File: src/rtl/acq_pkg.sv
// Shared command byte codes, controller state encoding and command decode helper.
package acq_pkg;

    localparam logic [7:0] CODE_CAPTURE = 8'h53;
    localparam logic [7:0] CODE_READ    = 8'h52;
    localparam logic [7:0] CODE_ABORT   = 8'h41;

    localparam int CNT_W = 24;

    typedef enum logic [3:0] {
        IDLE,
        CAPTURE,
        SERIAL,
        PREFETCH,
        RD,
        LATCH,
        TX_HI,
        TX_LO,
        TX_WAIT
    } state_t;

    typedef enum logic [1:0] {
        CMD_NONE,
        CMD_CAPTURE,
        CMD_READ,
        CMD_ABORT
    } cmd_t;

    function automatic cmd_t decode_cmd(input logic i_vld, input logic [7:0] i_byte);
        cmd_t v_cmd;
        v_cmd = CMD_NONE;
        if (i_vld) begin
            case (i_byte)
                CODE_CAPTURE: v_cmd = CMD_CAPTURE;
                CODE_READ:    v_cmd = CMD_READ;
                CODE_ABORT:   v_cmd = CMD_ABORT;
                default:      v_cmd = CMD_NONE;
            endcase
        end
        return v_cmd;
    endfunction

endpackage

File: src/rtl/acq_tx_seq.sv
// UART byte-send handshake: fires when requested and the line is free; tx_en/tx_data one cycle after o_fire.
// tx_busy is disregarded for the two cycles following each tx_en, then must read low before the next send.
module acq_tx_seq (
    input  logic       sys_clk,
    input  logic       sys_rst_n,
    input  logic       i_req,
    input  logic [7:0] i_byte,
    input  logic       tx_busy,
    output logic       o_fire,
    output logic       tx_en,
    output logic [7:0] tx_data
);

    logic [1:0] r_guard;
    logic       r_tx_en;
    logic [7:0] r_tx_data;

    // Guard covers the tx_en cycle itself plus two more, so back-to-back strobes are impossible.
    assign o_fire  = i_req && (r_guard == 2'd0) && !tx_busy;
    assign tx_en   = r_tx_en;
    assign tx_data = r_tx_data;

    always_ff @(posedge sys_clk) begin
        if (!sys_rst_n) begin
            r_guard   <= 2'd0;
            r_tx_en   <= 1'b0;
            r_tx_data <= 8'h00;
        end else begin
            r_tx_en <= o_fire;
            if (o_fire) begin
                r_tx_data <= i_byte;
                r_guard   <= 2'd3;
            end else if (r_guard != 2'd0) begin
                r_guard <= r_guard - 2'd1;
            end
        end
    end

endmodule

File: src/rtl/acq_ctrl.sv
// ADC capture to SDRAM write FIFO and UART readback controller, driven by single-byte commands.
// Load/strobe outputs register one cycle after the deciding edge; UART sends stall on tx_busy.
module acq_ctrl
    import acq_pkg::*;
#(
    parameter int CH_NUM      = 8,
    parameter int DEPTH       = 32768,
    parameter int RD_PREFETCH = 64
) (
    input  logic         sys_clk,
    input  logic         sys_rst_n,
    input  logic         sdram_init_done,
    input  logic         cmd_done,
    input  logic [7:0]   cmd_data,
    input  logic         sample_valid,
    input  logic [127:0] ad_ch_bus,
    output logic         wr_load,
    output logic         wr_en,
    output logic [15:0]  wr_data,
    output logic         rd_load,
    output logic         rd_en,
    input  logic [15:0]  rd_data,
    input  logic         tx_busy,
    output logic         tx_en,
    output logic [7:0]   tx_data,
    output logic         busy,
    output logic         overflow
);

    localparam logic [CNT_W-1:0] DEPTH_W = CNT_W'(DEPTH);
    localparam logic [2:0]       LAST_CH = 3'(CH_NUM - 1);
    localparam int               PF_W    = (RD_PREFETCH > 1) ? $clog2(RD_PREFETCH) : 1;
    localparam logic [PF_W-1:0]  LAST_PF = PF_W'(RD_PREFETCH - 1);

    state_t             r_state;
    state_t             w_state_nxt;
    logic [127:0]       r_sample;
    logic [2:0]         r_ch_idx;
    logic [CNT_W-1:0]   r_word_cnt;
    logic [CNT_W-1:0]   r_rd_cnt;
    logic [PF_W-1:0]    r_pf_cnt;
    logic [15:0]        r_rd_word;
    logic               r_wr_load;
    logic               r_rd_load;
    logic               r_overflow;

    cmd_t               w_cmd;
    logic               w_abort;
    logic               w_tx_req;
    logic               w_tx_fire;
    logic [7:0]         w_tx_byte;

    assign w_cmd   = decode_cmd(cmd_done, cmd_data);
    assign w_abort = (w_cmd == CMD_ABORT);

    always_comb begin
        w_state_nxt = r_state;
        case (r_state)
            IDLE: begin
                if (w_cmd == CMD_CAPTURE && sdram_init_done) begin
                    w_state_nxt = CAPTURE;
                end else if (w_cmd == CMD_READ && r_word_cnt != '0) begin
                    w_state_nxt = PREFETCH;
                end
            end
            CAPTURE: begin
                if (sample_valid) begin
                    w_state_nxt = SERIAL;
                end
            end
            SERIAL: begin
                if (r_ch_idx == LAST_CH) begin
                    w_state_nxt = (r_word_cnt + 1'b1 == DEPTH_W) ? IDLE : CAPTURE;
                end
            end
            PREFETCH: begin
                if (r_pf_cnt == LAST_PF) begin
                    w_state_nxt = RD;
                end
            end
            RD:      w_state_nxt = LATCH;
            LATCH:   w_state_nxt = TX_HI;
            TX_HI: begin
                if (w_tx_fire) begin
                    w_state_nxt = TX_LO;
                end
            end
            TX_LO: begin
                if (w_tx_fire) begin
                    w_state_nxt = TX_WAIT;
                end
            end
            TX_WAIT: begin
                w_state_nxt = (r_rd_cnt + 1'b1 == r_word_cnt) ? IDLE : RD;
            end
            default: w_state_nxt = IDLE;
        endcase
        if (w_abort) begin
            w_state_nxt = IDLE;
        end
    end

    always_ff @(posedge sys_clk) begin
        if (!sys_rst_n) begin
            r_state    <= IDLE;
            r_sample   <= '0;
            r_ch_idx   <= 3'd0;
            r_word_cnt <= '0;
            r_rd_cnt   <= '0;
            r_pf_cnt   <= '0;
            r_rd_word  <= 16'h0000;
            r_wr_load  <= 1'b0;
            r_rd_load  <= 1'b0;
            r_overflow <= 1'b0;
        end else begin
            r_state   <= w_state_nxt;
            r_wr_load <= 1'b0;
            r_rd_load <= 1'b0;
            case (r_state)
                IDLE: begin
                    if (w_state_nxt == CAPTURE) begin
                        r_wr_load  <= 1'b1;
                        r_word_cnt <= '0;
                        r_overflow <= 1'b0;
                    end else if (w_state_nxt == PREFETCH) begin
                        r_rd_load <= 1'b1;
                        r_rd_cnt  <= '0;
                        r_pf_cnt  <= '0;
                    end
                end
                CAPTURE: begin
                    if (w_state_nxt == SERIAL) begin
                        r_sample <= ad_ch_bus;
                        r_ch_idx <= 3'd0;
                    end
                end
                SERIAL: begin
                    r_word_cnt <= r_word_cnt + 1'b1;
                    r_ch_idx   <= r_ch_idx + 3'd1;
                    if (sample_valid) begin
                        r_overflow <= 1'b1;
                    end
                end
                PREFETCH: r_pf_cnt  <= r_pf_cnt + 1'b1;
                LATCH:    r_rd_word <= rd_data;
                TX_WAIT:  r_rd_cnt  <= r_rd_cnt + 1'b1;
                default: ;
            endcase
            // Abort discards the capture length so a later readback has nothing to dump.
            if (w_abort) begin
                r_word_cnt <= '0;
            end
        end
    end

    assign w_tx_req  = (r_state == TX_HI || r_state == TX_LO) && !w_abort;
    assign w_tx_byte = (r_state == TX_HI) ? r_rd_word[15:8] : r_rd_word[7:0];

    acq_tx_seq u_tx_seq (
        .sys_clk   (sys_clk),
        .sys_rst_n (sys_rst_n),
        .i_req     (w_tx_req),
        .i_byte    (w_tx_byte),
        .tx_busy   (tx_busy),
        .o_fire    (w_tx_fire),
        .tx_en     (tx_en),
        .tx_data   (tx_data)
    );

    assign wr_en    = (r_state == SERIAL);
    assign wr_data  = wr_en ? r_sample[{r_ch_idx, 4'd0} +: 16] : 16'h0000;
    assign rd_en    = (r_state == RD);
    assign busy     = (r_state != IDLE);
    assign overflow = r_overflow;
    assign wr_load  = r_wr_load;
    assign rd_load  = r_rd_load;

endmodule

File: config.mk
export PLATFORM = asap7
export DESIGN_NAME = acq_ctrl
export DESIGN_NICKNAME = d
export VERILOG_FILES = /design/src/rtl/acq_pkg.sv /design/src/rtl/acq_tx_seq.sv /design/src/rtl/acq_ctrl.sv
export SDC_FILE = /design/constraint.sdc
export NUM_CORES = 1
export LEC_CHECK = 0
export BUFFER_PORTS_ARGS = -buffer_cell BUFx2_ASAP7_75t_R
export CORE_MARGIN = 1
export CORE_UTILIZATION = 45
export CORNER = BC
export DETAILED_ROUTE_END_ITERATION = 10
export PLACE_DENSITY = 0.71
export SKIP_LAST_GASP = 1
export SLEW_MARGIN = 40
export SYNTH_ARGS = -nofsm -noshare
export SYNTH_HDL_FRONTEND = slang
export SYNTH_SLANG_ARGS = --single-unit
File: constraint.sdc
# times in ps, capacitances in fF
create_clock -name sys_clk -period 450 [get_ports sys_clk]
set_input_delay 22.5 -clock sys_clk [delete_from_list [all_inputs] [get_ports sys_clk]]
set_output_delay 22.5 -clock sys_clk [all_outputs]
set_load 1 [all_outputs]
==> results of run 1 <==
worst reg2reg max path: stages (launching register included):
cell      delay, ps
DFFHQNx1         59
INVx1            22
OR4x1            30
AO21x1           17
BUFx3            26
AO221x1          36
OAI21x1          29
BUFx3            53
NAND2x1          40
OA211x2          31
BUFx2            16
sequential cells by signal, summed over array words and instances, names as in the netlist:
name and cells:
r_rd_word 16, u_tx_seq.tx_data 8, r_pf_cnt 6, u_tx_seq.r_guard 2
r_ch_idx 3, u_tx_seq.tx_en 1, rd_load 1, overflow 1
r_word_cnt 24, r_sample 128, r_rd_cnt 24, r_state 4
wr_load 1
cells by family after synthesis:
| group | Yosys count |
|---|---|
| AO/OA/AOI/OAI | 358 |
| flip-flops | 219 |
| AND/OR/NAND/NOR | 517 |
| buffers and inverters | 243 |
| XOR/XNOR | 28 |
area by class of cell:
class                           count  area [sq um]
Timing Repair Buffer              767          57.0
Multi-Input combinational cell    903          93.2
Tap cell                          142          4.14
Sequential cell                   219          63.9
Clock buffer                       42          5.93
Fill cell                        1667           143
Inverter                          123          5.38
Clock inverter                      1         0.117
routing by layer:
layer | vias up | global-route usage | wire length, microns
M2 | 8504 | 0.256 | 1710
M1 | 6123 | - | -
M3 | 1090 | 0.218 | 2400
M6 | 0 | 0 | 0
M7 | - | 0 | 0
M4 | 189 | 0.0281 | 491
M5 | 0 | 0.0270 | 187
stage by stage:
step / hold slack, ps / cells / utilization
after global routing: -0.648 / 2197 / 0.616
after floorplan: 28.1 / 1365 / -
after global placement: 41.4 / 1587 / 0.487
final: 3.64 / 2197 / 0.616
after CTS: -35.0 / 1959 / 0.568
after detailed placement: 41.3 / 1589 / 0.488
final timing paths:
path | depth (start not counted) | to | slack [ps]
worst max-delay path | 6 | wr_data[2] | 53
worst min-delay path | 5 | r_sample[87] | 4
worst max register to register | 10 | r_sample[91] | 84
worst min register to register | 1 | u_tx_seq.r_guard[0] | 42
synth_stat cells (2+ instances only):
cell	number	area share
OAI21x1	24	0.016
OR2x2	16	0.0082
AND2x2	28	0.014
AO211x2	2	0.0027
BUFx6f	2	0.0017
AO33x2	4	0.0034
AO32x1	7	0.0048
NAND2x1	247	0.13
OR3x1	71	0.036
AOI22x1	2	0.0017
OR4x1	29	0.017
AND4x1	10	0.0060
NOR2x1	34	0.017
OA21x2	38	0.023
AND3x1	50	0.026
INVx1	123	0.031
AO21x1	26	0.013
XOR2x2	14	0.013
AO221x1	5	0.0043
XNOR2x2	14	0.013
BUFx2	117	0.050
NOR3x1	9	0.0084
DFFHQNx1	219	0.37
AO31x2	3	0.0041
AOI211x1	4	0.0041
OA211x2	228	0.16
AND5x1	4	0.0027
AOI21x1	14	0.0095
OR5x1	17	0.012
timing repair:
item | in CTS | in global routing
endpoints found under the setup margin | 0 | 0
endpoints found under the hold margin | 165 | 158
hold buffers | 327 | 236
cell usage in the layout (no fill, tap or decap), types with 28 or more instances in the layout:
cell | Yosys | final
INVx1 | 123 | 123
OR3x1 | 71 | 71
OA211x2 | 228 | 228
AND3x1 | 50 | 50
AND2x2 | 28 | 28
OA21x2 | 38 | 38
NOR2x1 | 34 | 34
OR4x1 | 29 | 29
BUFx2 | 117 | 761
NAND2x1 | 247 | 247
DFFHQNx1 | 219 | 218
report_power, final:
part	switching (uW)	internal, uW	total, uW	leakage (uW)
Clock	272	324	596	0.00499
Sequential	0.0183	735	735	0.0362
Combinational	44.6	85.1	130	0.114
Total	316	1140	1460	0.155
==> metrics.txt, run 1 <==
CTS clk-pin slew, worst paths around 12 ps; Critical Path Start Type register; sequential area share after synthesis 0.373; worst r2r src r_state[3]; mapped cell area roughly 170 sq um; layout cell share with drive strength beyond 1 0.564; vias in the first global route ~13000; Placed Area roughly 180 sq um; Arr. time, crit path ~370 ps; f_max around 2.5 GHz; pre-CTS setup slack between 100 and 150 ps; pin count of the biggest net entering global routing roughly 130; Adder-Cell Fraction of Synth Area 0; Post-Syn Nets 1523; crit-path leading delay family simple AND/OR/NAND/NOR gates; Antenna diodes 0; IO Pins 189; RSZ-0062 raised after global routing no; port bufs roughly 190; # clock sinks roughly 220; Compound-Gate Fraction of Synth Area 0.243; Final Wtd Congestion roughly 0.57; crit share post-route 0.881; largest stage delay on the critical path between 70 and 80 ps; total power 1460 uW; starting density of the core 0.460; Setup WS post-layout 53.5 ps; crit path max-delay cell type INVx1; Worst Skew about 7 ps; drt first-iter violations between 300 and 400; maximum vdd ir drop roughly 2900 uV; htree depth 1; Core Rows about 70; xor/xnor cell area share of the yosys netlist 0.0262; CTS max path bufs 3; Worst Tran Pin Value 224 ps; Synth Flop Type DFFHQNx1; YS warnings 1; status complete, no violations; Cell Chain, Critical Path AND2x2, NAND2x1, OR2x2, INVx1, AND3x1, BUFx2; nets@finish about 2200; GRT overflow 0; drt first pass iters 4; MaxCap Viol Count 0; die height ~22 microns; critical path class reg2out; Max-slew headroom 0.300; Synth Register Bits 219; Setup Viol. Count Final 0; main combinational cell family by area after synthesis simple AND/OR/NAND/NOR gates; cts repair resizes 0; drt via density between 7 and 8; Cells after Synth about 1400; Hold Crit Start ad_ch_bus[87]; PwrDens approximately 6400 nW/um^2; clock latency on the worst-skew pair around 77 ps; asr flop ratio synth 0; total track usage 0.109; Mean Syn Cell Area about 0.13 sq um; Num CTS Buffers 27; Avg WL per Cell 2.18 microns; max-slew violation count 0; post-synthesis simple-gate area fraction 0.275; CP startpoint r_state[3]; DRC 0; Hold/Removal Path Class in2reg; die span in x 21.5 microns; Post-Route WL between 4 and 5 mm; root buf cell BUFx4; TritonCTS clock tree built; core footprint 373 sq um; Yosys cell types 33; setup tns final 0 ps; die area around 460 sq um; Required @ worst endpoint ~430 ps; via count approximately 16000; fin area ~230 sq um; worst path bufs/invs 2; CP endpoint kind output port; Antenna Nets Post-Route 0; Pleak 0.155 uW; crit path time final 397 ps; Worst Path Max Fanout 29; first-pass GRT wire length between 6 and 7 mm; postcts setup bufs 0; Hold Vio Cnt, Final 0; Post-DP HPWL ~2.8 mm; area grow syn2layout 34.0%
(Power assumes the default switching activity.)
==> run 2: changes to the inputs <==
Settings changed: RECOVER_POWER set to 50.
==> metrics.txt, run 2 (synthesis gave the netlist of run 1 again) <==
status complete, no violations; Gate power share 0.089; TritonCTS clock tree built; MaxCap Viol Count 0; port bufs roughly 190; CTS max path bufs 3; die height between 20 and 25 microns; Antenna diodes 0; root buf cell BUFx4; drt via density 7.27; RSZ-0062 raised after global routing no; Worst Skew 7.22 ps; starting density of the core 0.460; layout cell share with drive strength beyond 1 0.564; Largest Register r_sample; critical path class reg2reg; Antenna Nets Post-Route 0; Required @ worst endpoint 522 ps; most frequent cells in the layout BUFx2, NAND2x1, OA211x2; Hold/Removal Path Class in2reg; core footprint between 300 and 400 sq um; nets@finish between 2000 and 2500; Setup Viol. Count Final 0; DRC 0; maximum vdd ir drop about 2900 uV; GRT overflow 0; Worst Path Max Fanout 74; IO Pins roughly 190; Pleak 0.154 uW; die area roughly 460 sq um; Core Rows 71; share of power burned in registers 0.503; Final Wtd Congestion ~0.57; fin area about 230 sq um; max-slew violation count 0; internal power around 1100 uW; drt first-iter violations approximately 340; top flop regs r_sample (128), r_rd_cnt (24), r_word_cnt (24); Sw Ratio 0.217; vias in the first global route about 13000; htree depth 1; Arr. time, crit path a little under 500 ps; Hold Vio Cnt, Final 0; commonest non-fill, non-tap cell in the layout BUFx2; switching power 316 uW; total power ~1500 uW; CTS clk-pin slew, worst paths between 10 and 15 ps; Placed Area 182 sq um; Post-Route WL approximately 4.8 mm; Clk pwr share 0.408; Max-slew headroom 0.231; crit path time final roughly 420 ps; setup tns final 0 ps; Worst Tran Pin Value 246 ps; pin count of the biggest net entering global routing 134; PwrDens 6370 nW/um^2; Num CTS Buffers 27; clock latency on the worst-skew pair about 77 ps; Fillers ~1700; max reg flops between 100 and 150; area grow syn2layout 33.8%; Critical Path Start Type register; crit share post-route 0.936; f_max approximately 2.4 GHz; # clock sinks approximately 220; post-layout util 0.615; via count 16000; total track usage 0.109; drt first pass iters 4; first-pass GRT wire length 6.63 mm; CP endpoint kind register; Avg WL per Cell approximately 2.2 microns; die span in x roughly 22 microns; Post-DP HPWL roughly 2.8 mm
## run 2: changes by cell type in the layout (fill, tap and decap cells not counted)
cell,previous run,this run
BUFx2,761,769
BUFx6f,6,1
BUFx3,8,5
OR3x1,71,72
OR3x2,1,0
## run 2: metrics by stage
stage | hold slack, ps | worst slack [ps] | cells
6_report | 3.61 | 29.0 | 2197
5_1_grt | -0.648 | 20.0 | 2197
4_1_cts | -35.0 | 61.8 | 1959
3_5_place_dp | 41.3 | 109 | 1589
3_3_place_gp | 41.4 | 114 | 1587
2_1_floorplan | 28.1 | 164 | 1365
## run 2: what timing repair did
action                    4_1_cts  5_1_grt
hold buffers                  327      236
setup buffers                   0        0
hold endpoints to repair      165      158
resized for setup               0        0
## run 2: final cells by class
cell class / count / area, sq um / share of cell area
sequential: 219 / 63.9 / 0.279
inverter: 123 / 5.38 / 0.0235
timing repair buffer: 767 / 56.6 / 0.247
clock buffer: 42 / 5.93 / 0.0259
tap: 142 / 4.14 / 0.0181
multi-input combinational: 903 / 93.2 / 0.407
clock inverter: 1 / 0.117 / 0.000509
## run 2: final timing paths
kind	from	to	slack [ps]	cells after the start
setup / recovery	r_state[3]	r_sample[29]	29	10
hold / removal	ad_ch_bus[87]	r_sample[87]	4	5
setup reg to reg	r_state[3]	r_sample[29]	29	10
hold reg to reg	u_tx_seq.r_guard[0]	u_tx_seq.r_guard[0]	42	1
## run 2: routing by layer
layer  wire length, microns  up-vias  GRT usage  share of wire
M1                        -     6123          -              -
M3                     2400     1150      0.218           0.50
M4                      516      191     0.0281           0.11
M2                     1680     8516      0.256           0.35
M5                      191        0     0.0270          0.040
M7                        0        -          0              0
M6                        0        0          0              0
## run 2: worst max-delay path, cell delays in order (launching register included)
cell and delay (ps):
DFFHQNx1 59, INVx1 21, OR4x1 30, AO21x1 17, BUFx2 33, AO221x1 38
OAI21x1 22, BUFx2 105, NAND2x1 14, OA211x2 35, BUFx2 15
## run 2: power groups by stage
stage	combinational (uW)	sequential (uW)	clock, uW
global placement	48.3	758	0
global route	134	734	622
detailed placement	48.1	758	0
CTS	89.1	735	598
finish	130	735	596
floorplan	14.7	758	0
